$ cat config.mk
export PLATFORM = asap7
export DESIGN_NAME = fp_partition
export DESIGN_NICKNAME = d
export VERILOG_FILES = /design/src/rtl/fp_sort_pkg.sv /design/src/rtl/Agrt.sv /design/src/rtl/fp_partition.sv
export SDC_FILE = /design/constraint.sdc
export NUM_CORES = 1
export LEC_CHECK = 0
export BUFFER_PORTS_ARGS = -buffer_cell BUFx2_ASAP7_75t_R
export CAP_MARGIN = 10
export CORE_MARGIN = 1.5
export CORE_UTILIZATION = 55
export CORNER = TC
export DETAILED_ROUTE_END_ITERATION = 10
export GPL_TIMING_DRIVEN = 1
export MAX_ROUTING_LAYER = M5
export PLACE_DENSITY = 0.82
export SLEW_MARGIN = 20
export SYNTH_ARGS = -nofsm -noshare
export SYNTH_HDL_FRONTEND = slang
export SYNTH_SLANG_ARGS = --single-unit
export TNS_END_PERCENT = 1
$ cat constraint.sdc
# times in ps, capacitances in fF
create_clock -name clk -period 1140 [get_ports clk]
set_clock_uncertainty 5 [all_clocks]
set_input_delay 57 -clock clk [delete_from_list [all_inputs] [get_ports clk]]
set_output_delay 57 -clock clk [all_outputs]
set_load 3 [all_outputs]
$ cat src/rtl/fp_sort_pkg.sv
// Shared definitions for the float quicksort blocks: default key geometry,
// partition FSM state encoding and strobe-decode helpers.
package fp_sort_pkg;

  localparam int unsigned N_DEF  = 23;
  localparam int unsigned M_DEF  = 8;
  localparam int unsigned L_DEF  = N_DEF + M_DEF + 1;
  localparam int unsigned AW_DEF = 8;

  localparam logic [L_DEF-1:0] POS_ZERO = 32'h0000_0000;

  typedef enum logic [3:0] {
    IDLE = 4'd0,
    RDP  = 4'd1,
    WP   = 4'd2,
    RDJ  = 4'd3,
    WJ   = 4'd4,
    RDS  = 4'd5,
    WS   = 4'd6,
    WRS  = 4'd7,
    WRJ  = 4'd8,
    RDF  = 4'd9,
    WF   = 4'd10,
    WRF1 = 4'd11,
    WRF2 = 4'd12,
    DONE = 4'd13
  } state_e;

  function automatic logic is_read_state(input state_e st);
    return (st == RDP) || (st == RDJ) || (st == RDS) || (st == RDF);
  endfunction

  function automatic logic is_write_state(input state_e st);
    return (st == WRS) || (st == WRJ) || (st == WRF1) || (st == WRF2);
  endfunction

endpackage

$ cat src/rtl/Agrt.sv
// Float greater-than comparator: agrt = (inp1 > inp2) under sign-magnitude
// ordering, so -0 < +0 and NaN patterns simply order by their bits.
module Agrt #(
  parameter int N = 23,
  parameter int M = 8
) (
  input  logic [N+M:0] inp1,
  input  logic [N+M:0] inp2,
  output logic         agrt
);

  // Sign decides first; among negatives a larger magnitude is the smaller value.
  always_comb begin
    if (inp1[N+M] != inp2[N+M]) begin
      agrt = ~inp1[N+M];
    end else if (inp1[N+M] == 1'b0) begin
      agrt = (inp1[N+M-1:0] > inp2[N+M-1:0]);
    end else begin
      agrt = (inp1[N+M-1:0] < inp2[N+M-1:0]);
    end
  end

endmodule

$ cat src/rtl/fp_partition.sv
// One Lomuto partition of mem[lo..hi] around pivot mem[hi] over a single-port
// synchronous RAM; reports the pivot's final index with a done pulse.
module fp_partition
  import fp_sort_pkg::*;
#(
  parameter int N  = N_DEF,
  parameter int M  = M_DEF,
  parameter int L  = N + M + 1,
  parameter int AW = AW_DEF
) (
  input  logic          clk,
  input  logic          rst_n,
  input  logic          start,
  input  logic [AW-1:0] lo,
  input  logic [AW-1:0] hi,
  output logic          busy,
  output logic          done,
  output logic [AW-1:0] p_idx,
  output logic [AW-1:0] mem_addr,
  output logic          mem_re,
  output logic          mem_we,
  output logic [L-1:0]  mem_wdata,
  input  logic [L-1:0]  mem_rdata
);

  localparam logic [AW-1:0] ONE = AW'(1);

  state_e        state_q, state_d;
  logic [AW-1:0] lo_q, lo_d, hi_q, hi_d, j_q, j_d, s_q, s_d, p_idx_q, p_idx_d;
  logic [L-1:0]  pivot_q, pivot_d, a_j_q, a_j_d, a_s_q, a_s_d;
  logic          busy_q, busy_d, done_q, done_d, re_q, re_d, we_q, we_d;
  logic [AW-1:0] addr_q, addr_d;
  logic [L-1:0]  wdata_q, wdata_d;
  logic [L-1:0]  cmp_in1;
  logic          agrt;

  // The key under test arrives on mem_rdata in WJ, before a_j is loaded.
  assign cmp_in1 = (state_q == WJ) ? mem_rdata : a_j_q;

  Agrt #(.N(N), .M(M)) u_agrt (
    .inp1(cmp_in1),
    .inp2(pivot_q),
    .agrt(agrt)
  );

  function automatic state_e adv_state(input logic [AW-1:0] j_nxt,
                                       input logic [AW-1:0] s_nxt,
                                       input logic [AW-1:0] hi_v);
    return (j_nxt != hi_v) ? RDJ : ((s_nxt == hi_v) ? DONE : RDF);
  endfunction

  // Partition sequencing and datapath register updates.
  always_comb begin
    state_d = state_q;
    lo_d    = lo_q;
    hi_d    = hi_q;
    j_d     = j_q;
    s_d     = s_q;
    p_idx_d = p_idx_q;
    pivot_d = pivot_q;
    a_j_d   = a_j_q;
    a_s_d   = a_s_q;
    case (state_q)
      IDLE: begin
        if (start && (lo < hi)) begin
          lo_d    = lo;
          hi_d    = hi;
          state_d = RDP;
        end else if (start) begin
          p_idx_d = lo;
          state_d = DONE;
        end else begin
          state_d = IDLE;
        end
      end
      RDP: state_d = WP;
      WP: begin
        pivot_d = mem_rdata;
        s_d     = lo_q;
        j_d     = lo_q;
        state_d = RDJ;
      end
      RDJ: state_d = WJ;
      WJ: begin
        a_j_d = mem_rdata;
        if (!agrt && (s_q != j_q)) begin
          state_d = RDS;
        end else begin
          s_d     = agrt ? s_q : s_q + ONE;
          j_d     = j_q + ONE;
          state_d = adv_state(j_d, s_d, hi_q);
          p_idx_d = (state_d == DONE) ? s_d : p_idx_q;
        end
      end
      RDS: state_d = WS;
      WS: begin
        a_s_d   = mem_rdata;
        state_d = WRS;
      end
      WRS: state_d = WRJ;
      WRJ: begin
        s_d     = s_q + ONE;
        j_d     = j_q + ONE;
        state_d = adv_state(j_d, s_d, hi_q);
        p_idx_d = (state_d == DONE) ? s_d : p_idx_q;
      end
      RDF: state_d = WF;
      WF: begin
        a_s_d   = mem_rdata;
        state_d = WRF1;
      end
      WRF1: state_d = WRF2;
      WRF2: begin
        p_idx_d = s_q;
        state_d = DONE;
      end
      DONE:    state_d = IDLE;
      default: state_d = IDLE;
    endcase
  end

  // Outputs are decoded from the next state so they register in step with it.
  always_comb begin
    busy_d  = (state_d != IDLE);
    done_d  = (state_d == DONE);
    re_d    = is_read_state(state_d);
    we_d    = is_write_state(state_d);
    addr_d  = '0;
    wdata_d = L'(POS_ZERO);
    case (state_d)
      RDP:  addr_d = hi_d;
      RDJ:  addr_d = j_d;
      RDS:  addr_d = s_d;
      RDF:  addr_d = s_d;
      WRS: begin
        addr_d  = s_d;
        wdata_d = a_j_d;
      end
      WRJ: begin
        addr_d  = j_d;
        wdata_d = a_s_d;
      end
      WRF1: begin
        addr_d  = s_d;
        wdata_d = pivot_d;
      end
      WRF2: begin
        addr_d  = hi_d;
        wdata_d = a_s_d;
      end
      default: addr_d = '0;
    endcase
  end

  // State, datapath and output registers with synchronous reset.
  always_ff @(posedge clk) begin
    if (!rst_n) begin
      state_q <= IDLE;
      lo_q    <= '0;
      hi_q    <= '0;
      j_q     <= '0;
      s_q     <= '0;
      p_idx_q <= '0;
      pivot_q <= '0;
      a_j_q   <= '0;
      a_s_q   <= '0;
      busy_q  <= 1'b0;
      done_q  <= 1'b0;
      re_q    <= 1'b0;
      we_q    <= 1'b0;
      addr_q  <= '0;
      wdata_q <= '0;
    end else begin
      state_q <= state_d;
      lo_q    <= lo_d;
      hi_q    <= hi_d;
      j_q     <= j_d;
      s_q     <= s_d;
      p_idx_q <= p_idx_d;
      pivot_q <= pivot_d;
      a_j_q   <= a_j_d;
      a_s_q   <= a_s_d;
      busy_q  <= busy_d;
      done_q  <= done_d;
      re_q    <= re_d;
      we_q    <= we_d;
      addr_q  <= addr_d;
      wdata_q <= wdata_d;
    end
  end

  assign busy      = busy_q;
  assign done      = done_q;
  assign p_idx     = p_idx_q;
  assign mem_addr  = addr_q;
  assign mem_re    = re_q;
  assign mem_we    = we_q;
  assign mem_wdata = wdata_q;

endmodule
# Word level (Yosys, flattened, before mapping)
# Cells that the tools add are included.
# Widths: inputs -> output; s select.
[op_classes]
n_div = 0
order_cmp = 3
bitwise = 1
multipliers = 0
n_mux = 28
add_sub_neg = 2
shift = 0
n_eq_ne = 33
n_reduce_logical = 19
[op_table]
columns = ["operator", "n"]
rows = [
  ["$mux 32", 3],
  ["$pmux 32 s3", 1],
  ["$mux 8", 10],
  ["$pmux 8 s3", 3],
  ["$pmux 4 s13", 1],
  ["$eq 4x4->1 const B", 12],
  ["$pmux 8 s4", 1],
  ["$gt 31x31->1", 1],
  ["$lt 31x31->1", 1],
  ["$eq 4x3->1 const B", 6],
  ["$mux 4", 5],
  ["$add 8x1->8 const B", 2],
  ["$eq 8x8->1", 2],
  ["$ne 8x8->1", 2],
  ["$eq 4x2->1 const B", 3],
  ["$eq 4x1->1 const B", 2],
  ["$lt 8x8->1", 1],
  ["$ne 2x2->1 const B", 4],
  ["$reduce_bool 4->1", 2],
  ["$reduce_or 2->1", 4],
  ["$logic_or 1x1->1", 6],
  ["$mux 3", 2],
  ["$reduce_and 6->1", 1],
  ["$logic_not 4->1", 1],
  ["8 further kinds", 10],
]
[word_totals]
ram_bits = 0
memories = 0
wordCells = 101
reg_bits = 184
out_inout_bits = 52
inputBits = 51
latchBits = 0
mem_bits_ro = 0

# Depth between registers and ports, before layout
# Gate-level depths: netlist (run 1).
[depth]
depth_word = 15
mapped_depth = 19
ltp_nobuf = 14

# Hierarchy
# A second synthesis (run 1) with hierarchy kept.
[hier_totals]
hier_cells = 1252
hier_area_um2 = 154.154
[by_module_without_submodules]
columns = ["module", "area_per_inst_um2", "seq_area_each_um2", "cells_per_inst", "instances"]
rows = [
  ["fp_partition", 141.586, 53.654, 1131, 1],
  ["Agrt", 12.568, 0.000, 121, 1],
]

# Worst setup path before layout (run 1)
# No wires, ideal clock.
[synth_timing]
kind = "reg-to-reg"
startpoint = "register state_q[3]"
endpoint = "register p_idx_q[1], in the netlist p_idx[1]"
path_stages_with_launch = 17
setup_time_ps = 20.2
required_time_ps = 1114.8
t_arrival_ps = 590.2
path_buffers = 2
synth_period_minus_slack_ps = 615.4
path_slack_ps = 524.6
cell_sequence = "DFFHQNx1 INVx2 BUFx2 OR4x1 NAND3x1 AND4x1 AND4x1 AND4x2 AND4x1 AOI221x1 NAND2x2 AND5x2 OA31x2 AO21x2 BUFx6f AO21x1 OA211x2"
[synth_between]
elab_chain_cells = 12
elab_cells_between_ends = 28
classes_between = "order compare: 2; eq/ne: 11; mux: 9; bitwise: 1; reduce/logical: 5"
[synth_rtl]
columns = ["item", "line", "rtl"]
rows = [
  ["from (decl)", "fp_partition.sv:28", "state_e state_q, state_d;"],
  ["from (signal assigned)", "fp_partition.sv:174", "state_q <= state_d;"],
  ["$eq 4x3->1", "fp_partition.sv:38, fp_partition.sv:63", ""],
  ["$mux 32", "fp_partition.sv:38", "assign cmp_in1 = (state_q == WJ) ? mem_rdata : a_j_q;"],
  ["$gt 31x31->1 / $lt 31x31->1 (equally long branches)", "Agrt.sv:17, Agrt.sv:19", ""],
  ["$mux 1", "Agrt.sv:16", "end else if (inp1[N+M] == 1'b0) begin"],
  ["$mux 1", "Agrt.sv:14", "if (inp1[N+M] != inp2[N+M]) begin"],
  ["$mux 8", "fp_partition.sv:89", "s_d = agrt ? s_q : s_q + ONE;"],
  ["$eq 8x8->1", "fp_partition.sv:49", "return (j_nxt != hi_v) ? RDJ : ((s_nxt == hi_v) ? DONE : RDF);"],
  ["$mux 3", "fp_partition.sv:49", ""],
  ["$mux 4", "fp_partition.sv:49", ""],
  ["$eq 4x4->1", "fp_partition.sv:92", "p_idx_d = (state_d == DONE) ? s_d : p_idx_q;"],
  ["$ne 2x1->1 (no source line)", "-", ""],
  ["$reduce_and 6->1 (no source line)", "-", ""],
  ["to (signal assigned)", "fp_partition.sv:179", "p_idx_q <= p_idx_d;"],
  ["to (decl)", "fp_partition.sv:29", "logic [AW-1:0] lo_q, lo_d, hi_q, hi_d, j_q, j_d, s_q, s_d, p_idx_q, p_idx_d;"],
]
# Several ways; a longest one is shown, not always the timed one. The select of a mux whose other input is x is not followed.
# A chain may end at the register's enable or synchronous reset.

# Final worst setup path (run 1)
[layout_timing]
startpoint = "register state_q[0]"
endpoint = "register p_idx_q[0], in the netlist p_idx[0]"
# Same word-level chain as after synthesis.

==> results.sh, run 1 <==
export IMPL_finalCritPeriodShare_pct=80.8
export IMPL_cp_startpoint="state_q[0]"
export IMPL_drt_pass1_iterations=4
export IMPL_setup_tns_ps=0
export IMPL_yosysSeqAreaShare_pct=33.4
export IMPL_start_util_pct=56.3
export IMPL_r2r_start="state_q[0]"
export IMPL_setup_ws_ps=218
export IMPL_worstMarginPinSlew_ps=239
export IMPL_vias_per_cell=8.24
export IMPL_start_kind="register"
export IMPL_slowest_stage="DFFHQNx1"
export IMPL_fill_cells=1437
export IMPL_r2r_cells=15
export IMPL_grt_max_degree=104
export IMPL_clk_pin_slew_ps=18
export IMPL_crit_chain="NAND2x2 > OR3x1 > BUFx3 > AO21x1 > XOR2x2 > AND4x1 > AND5x2 > AO221x2 > AOI221x1 > NAND2x2 > AND5x2 > OA31x2 > AO21x2 > NAND2x1 > OA211x2"
export IMPL_power_leakage_nw=168
export IMPL_regArea_um2=53.7
export IMPL_max_freq_mhz=1090
export IMPL_multi_input_area_um2=93.6
export IMPL_ys_flop_type="DFFHQNx1"
export IMPL_rsz0062_at_grt="false"
export IMPL_synth_area_top_cells="DFFHQNx1 33%, OA211x2 6.9%, NAND2x1 5.3%, AO21x1 4.8%, XNOR2x2 4.5%"
export IMPL_detail_route_antenna_nets=0
export IMPL_crit_required_ps=1212
export IMPL_worstReg2RegEnd="p_idx[0]"
export IMPL_hpwl_mm=2.46
export IMPL_grt_overflow=0
export IMPL_ios=103
export IMPL_slowest_delay_ps=126
export IMPL_cts_buffers=17
export IMPL_worstSkewPairLatency_ps=90
export IMPL_path_buf_inv=1
export IMPL_slew_headroom_pct=25.2
export IMPL_vias=12168
export IMPL_grt_first_pass_wirelength_mm=5.48
export IMPL_powerDensity_mw_per_mm2=5460
export IMPL_grtUsageTotal_pct=13.4
export IMPL_cts_sinks=184
export IMPL_post_drt_wl_per_cell_um=2.40
export IMPL_finalHoldViolCount=0
export IMPL_drt_initial_drc_count=422
export IMPL_setup_worst_path_class="register to register"
export IMPL_syn_inst=1262
export IMPL_syn_nets=1313
export IMPL_cp_top_family="simple AND/OR/NAND/NOR gates"
export IMPL_ctsResizeCount=0
export IMPL_diodes=0
export IMPL_status="complete, no violations"
export IMPL_die_area_um2=404
export IMPL_die_w_um=20.1
export IMPL_hold_path_class="primary input to register"
export IMPL_synth_seq_cells=184
export IMPL_port_buffers=102
export IMPL_worstPathMaxFanout=25
export IMPL_synth_top_cell_by_area="DFFHQNx1"
export IMPL_cts_root_buf="BUFx4"
export IMPL_grt_pass1_vias=10821
export IMPL_drive_above_1_share_pct=41.8
export IMPL_min_from="lo[7]"
export IMPL_area_delta_synth_final_pct=8.48
export IMPL_yosysWarnings=1
export IMPL_hold_depth=2
export IMPL_drc_errors=0
export IMPL_final_min_clock_period_ps=922
export IMPL_arrival_ps=993
export IMPL_rrSetupSlack_ps=218
export IMPL_gp_congestion=0.640
export IMPL_vdd_ir_drop_max_uv=2060
export IMPL_worstHoldEndpoint="lo_q[7]"
export IMPL_layout_nets=1392
export IMPL_htree_levels=4
export IMPL_synthesis_area_um2=161
export IMPL_num_rows=62
export IMPL_async_reset_ff_share_pct=0
export IMPL_maxCapViolCount=0
export IMPL_yosys_cell_types_count=47
export IMPL_wirelength_mm=3.55
export IMPL_drv_slew=0
export IMPL_yosys_area_top_type_share_pct=33.4
export IMPL_die_y_um=20.1
export IMPL_cts_buffer_depth=2
export IMPL_cts_tree="done"
export IMPL_syn_avg_cell_area_um2=0.127
export IMPL_critPathCaptureType="register"
export IMPL_setup_viol=0
export IMPL_coreArea_um2=286
export IMPL_place_ws_ps=246
cells in the mapped netlist, drive strengths merged, types with 11 or more instances:
master    n
AND3     28
NAND2    99
AO21     91
NOR2     58
OR2      13
BUF      93
OA211    95
XOR2     12
OA22     36
AO22     12
OR4      11
AND4     46
OA21     64
INV     141
AND2     64
AO221    16
OAI21    16
OR3      50
XNOR2    45
DFFHQN  184
cell type report:
type                            instances  share of cell area, %
Multi-Input combinational cell        844                   53.7
Sequential cell                       184                   30.8
Timing Repair Buffer                  153                   6.65
Inverter                              141                   3.54
Clock buffer                           23                   2.58
Tap cell                              124                   2.07
Clock inverter                          8                  0.735
where the power goes:
part           internal, mW  switching (mW)  leakage [nW]
combinational         0.223           0.278           119
clock                0.0858          0.0751          7.80
sequential            0.253          0.0389          40.6
total                 0.562           0.392           168
placed cells by master, fill, tap and decap left out, types with 4 or more instances in the layout:
cell type / synthesis / final
AO221x1: 14 / 14
BUFx10: 0 / 21
AO222x2: 10 / 10
OR3x1: 50 / 50
DFFHQNx1: 184 / 184
AOI211x1: 7 / 7
AO21x1: 88 / 87
AND2x2: 63 / 63
AND3x1: 28 / 28
OA211x2: 95 / 95
AO31x2: 4 / 4
OA21x2: 64 / 64
AO21x2: 3 / 4
BUFx2: 79 / 138
INVx1: 140 / 140
OA31x2: 5 / 5
AO32x1: 9 / 9
OAI21x1: 16 / 16
AOI21x1: 9 / 9
OR2x2: 13 / 13
BUFx6f: 7 / 4
NOR2x1: 57 / 57
AO211x2: 5 / 5
OA22x2: 36 / 36
NOR3x1: 5 / 5
XNOR2x2: 45 / 45
XOR2x2: 12 / 12
AND5x1: 4 / 4
AND4x1: 45 / 45
MAJx2: 10 / 10
NAND2x1: 97 / 97
AO22x1: 12 / 12
OR4x1: 11 / 11
BUFx3: 7 / 11
worst reg2reg max path, delay by kind of cell (launching register included):
kind / cells / stage delay (ps)
buffers and inverters: 1 / 62
and+or+nand+nor: 7 / 393
AOI/OAI and AO/OA: 6 / 298
xor gates and xnor gates: 1 / 28
DFF: 1 / 126
flip-flops by register name, summed over array words and instances, names as in the netlist:
signal and count:
done 1, mem_wdata 32, a_s_q 32, mem_we 1, mem_addr 8, busy 1, hi_q 8, mem_re 1
s_q 8, state_q 4, a_j_q 32, pivot_q 32, j_q 8, lo_q 8, p_idx 8
layer usage:
metal / GRT usage (%) / wire (µm) / vias up
M1: - / - / 4615
M2: 24.7 / 1370 / 6452
M3: 19.8 / 1630 / 997
M4: 3.08 / 442 / 104
M5: 2.63 / 109 / 0
M6: - / 0 / 0
M7: - / 0 / -
cell families after synthesis:
kind of cell | Yosys count | share of synthesized area [%]
flops | 184 | 33.4
simple gates | 386 | 22.4
xor+xnor | 57 | 5.68
compound gates | 391 | 29.3
buf+inv | 234 | 8.44
fa+ha+maj | 10 | 0.816
worst max path at each step:
stage	slack (ps)	cells past startpoint	to
after detailed placement	246	15	p_idx[0]
after global routing	208	15	p_idx[4]
after CTS	237	15	p_idx[6]
after global placement	262	15	p_idx[0]
after floorplan	525	16	p_idx[1]
final	218	15	p_idx[0]
timing repair:
item | in CTS | in global routing
hold endpoints to repair | 58 | 4
setup buffers | 0 | 0
hold buffers | 34 | 3
per-stage QoR:
stage / area [µm²] / power (mW) / hold slack, ps / util [%] / std cells
6_report: 174 / 0.953 / 4.65 / 61.1 / 1477
2_1_floorplan: 161 / 0.741 / 62.9 / - / 1262
3_3_place_gp: 165 / 0.780 / 70.5 / 57.9 / 1405
4_1_cts: 174 / 0.944 / 0.399 / 60.8 / 1470
5_1_grt: 174 / 0.978 / 0.476 / 61.1 / 1477
3_5_place_dp: 165 / 0.785 / 70.1 / 57.9 / 1405
Note: power is estimated with default switching activity, not from simulation.
==> run 2, diff against run 1 <==
==> constraint.sdc (replaced) <==
# times in ps, capacitances in fF
create_clock -name clk -period 900 [get_ports clk]
set_clock_uncertainty 5 [all_clocks]
set_input_delay 45 -clock clk [delete_from_list [all_inputs] [get_ports clk]]
set_output_delay 45 -clock clk [all_outputs]
set_load 3 [all_outputs]
==> run 2 against run 1 <==
Effect of this change:
- die area unchanged
- via count up 0.81%
- sequential power up 25%
- register-to-register slack worse by 170 ps
- cell count up 1.6%
- combinational power up 27%
- worst setup slack worse by 170 ps
- clock power up 47%
- non-clock buffer count up 23
- routed wire length up 2.6%
- power up 30%
- largest power group unchanged
- highest routed layer unchanged
==> results.sh, run 2 (same netlist as run 1, synthesis figures left out) <==
export IMPL_status="complete, no violations"
export IMPL_path_buf_inv=1
export IMPL_gp_congestion=0.665
export IMPL_setup_viol=0
export IMPL_vdd_ir_drop_max_uv=2820
export IMPL_grtUsagem4_pct=3.48
export IMPL_max_freq_mhz=1180
export IMPL_whs_ps=2.14
export IMPL_final_common_cell="DFFHQNx1"
export IMPL_htree_levels=4
export IMPL_detail_route_antenna_nets=0
export IMPL_worstPathMaxFanout=39
export IMPL_r2r_cells=15
export IMPL_drc_errors=0
export IMPL_worstSkewPairLatency_ps=89
export IMPL_wl_m4_um=490
export IMPL_cts_root_buf="BUFx4"
export IMPL_grt_pass1_vias=11032
export IMPL_worstMarginPinSlew_ps=264
export IMPL_drt_pass1_iterations=4
export IMPL_drv_slew=0
export IMPL_wirelength_mm=3.65
export IMPL_m2_length_mm=1.34
export IMPL_power_leakage_nw=172
export IMPL_rsz0062_at_grt="false"
export IMPL_ios=103
export IMPL_hpwl_mm=2.47
export IMPL_vias=12267
export IMPL_cp_top_family="simple AND/OR/NAND/NOR gates"
export IMPL_drive_above_1_share_pct=42.8
export IMPL_final_cell_mix="184 x DFFHQNx1, 159 x BUFx2, 140 x INVx1"
export IMPL_clk_pin_slew_ps=21
export IMPL_grt_first_pass_wirelength_mm=5.67
export IMPL_die_area_um2=404
export IMPL_crit_chain="BUFx3 > AND2x4 > AND3x1 > NOR2x1 > AO21x1 > XOR2x2 > AND5x2 > AO221x2 > AOI221x1 > NAND2x2 > AND5x2 > OA31x2 > AO21x2 > NAND2x1 > OA211x2"
export IMPL_grt_use_m3_pct=20.9
export IMPL_cts_buffers=17
export IMPL_hold_depth=3
export IMPL_crit_required_ps=973
export IMPL_area_delta_synth_final_pct=10.4
export IMPL_start_kind="register"
export IMPL_hold_path_class="primary input to register"
export IMPL_port_buffers=102
export IMPL_diodes=0
export IMPL_setup_worst_path_class="register to register"
export IMPL_arrival_ps=923
export IMPL_multi_input_area_um2=93.6
export IMPL_setup_tns_ps=0
export IMPL_cts_buffer_depth=2
export IMPL_final_min_clock_period_ps=850
export IMPL_slowest_stage="AND3x1"
export IMPL_slew_headroom_pct=17.6
export IMPL_busiest_layer="M2"
export IMPL_grt_overflow=0
export IMPL_grtUsageTotal_pct=13.9
export IMPL_drt_initial_drc_count=363
export IMPL_die_w_um=20.1
export IMPL_ctsResizeCount=0
export IMPL_vias_per_cell=8.17
export IMPL_m2_usage_pct=24.9
export IMPL_coreArea_um2=286
export IMPL_maxCapViolCount=0
export IMPL_cts_sinks=184
export IMPL_wl_m3_mm=1.70
export IMPL_fill_cells=1380
export IMPL_post_drt_wl_per_cell_um=2.43
export IMPL_num_rows=62
export IMPL_postLayoutCellArea_um2=178
export IMPL_place_area_um2=166
export IMPL_finalHoldViolCount=0
export IMPL_start_util_pct=56.3
export IMPL_cp_depth=15
export IMPL_cpMostUsedCell="AND5x2"
export IMPL_die_y_um=20.1
export IMPL_regArea_um2=53.7
export IMPL_critPathCaptureType="register"
export IMPL_grt_max_degree=99
export IMPL_slowest_delay_ps=94
export IMPL_finalCritPeriodShare_pct=94.4
export IMPL_cts_tree="done"
export IMPL_layout_nets=1415
export IMPL_powerDensity_mw_per_mm2=6970
## run 2: cell count changes in the layout (fill, tap and decap cells not counted)
cell,delta
BUFx3,-2
INVx8,+1
INVx5,-3
BUFx2,+21
BUFx6f,+5
BUFx10,-4
INVx6,+2
CKINVDCx5p33,-1
CKINVDCx6p67,+1
BUFx24,+4
## run 2: layout make-up
class | count | area share (%)
repair buffers | 176 | 7.67
multi-input cells | 844 | 52.7
well taps | 124 | 2.04
flip-flops and latches | 184 | 30.2
inverters | 141 | 3.48
clock buffers | 24 | 3.10
clock inverters | 8 | 0.780
## run 2: metal layers
| metal | part of all wire, % | up-vias |
|---|---|---|
| M1 | - | 4662 |
| M2 | 37 | 6488 |
| M3 | 47 | 996 |
| M4 | 13 | 121 |
| M5 | 3.2 | 0 |
| M6 | 0 | 0 |
| M7 | 0 | - |
## run 2: path summary, 6_finish.rpt
| kind | end | start | slack, ps |
|---|---|---|---|
| worst max-delay path | p_idx[7] | state_q[0] | 50 |
| worst min-delay path | a_s_q[25] | mem_rdata[25] | 2 |
| worst max register to register | p_idx[7] | state_q[0] | 50 |
| worst min register to register | j_q[0] | lo_q[0] | 66 |
## run 2: timing repair
item                                   4_1_cts  5_1_grt
hold buffers                                45       12
setup buffers                                0        0
endpoints found under the hold margin       70       14
## run 2: tightest hold or removal path, delay by kind of cell
family,cells,cell delay (ps)
AOI/OAI and AO/OA,1,31
buffers and inverters,2,35
## run 2: power breakdown
group	internal [mW]	switching [mW]	total (mW)
Combinational	0.283	0.352	0.636
Clock	0.136	0.101	0.237
Sequential	0.320	0.0457	0.365
## run 2: stage by stage
| stage | power, mW | worst slack [ps] | utilization, % | instances |
|---|---|---|---|---|
| final | 1.24 | 50.0 | 62.2 | 1501 |
| after global routing | 1.27 | 25.4 | 62.2 | 1501 |
| after CTS | 1.22 | 65.3 | 61.5 | 1482 |
| after detailed placement | 0.986 | 76.1 | 57.9 | 1405 |
| after global placement | 0.980 | 89.3 | 57.9 | 1405 |
| after floorplan | 0.939 | 285 | - | 1262 |
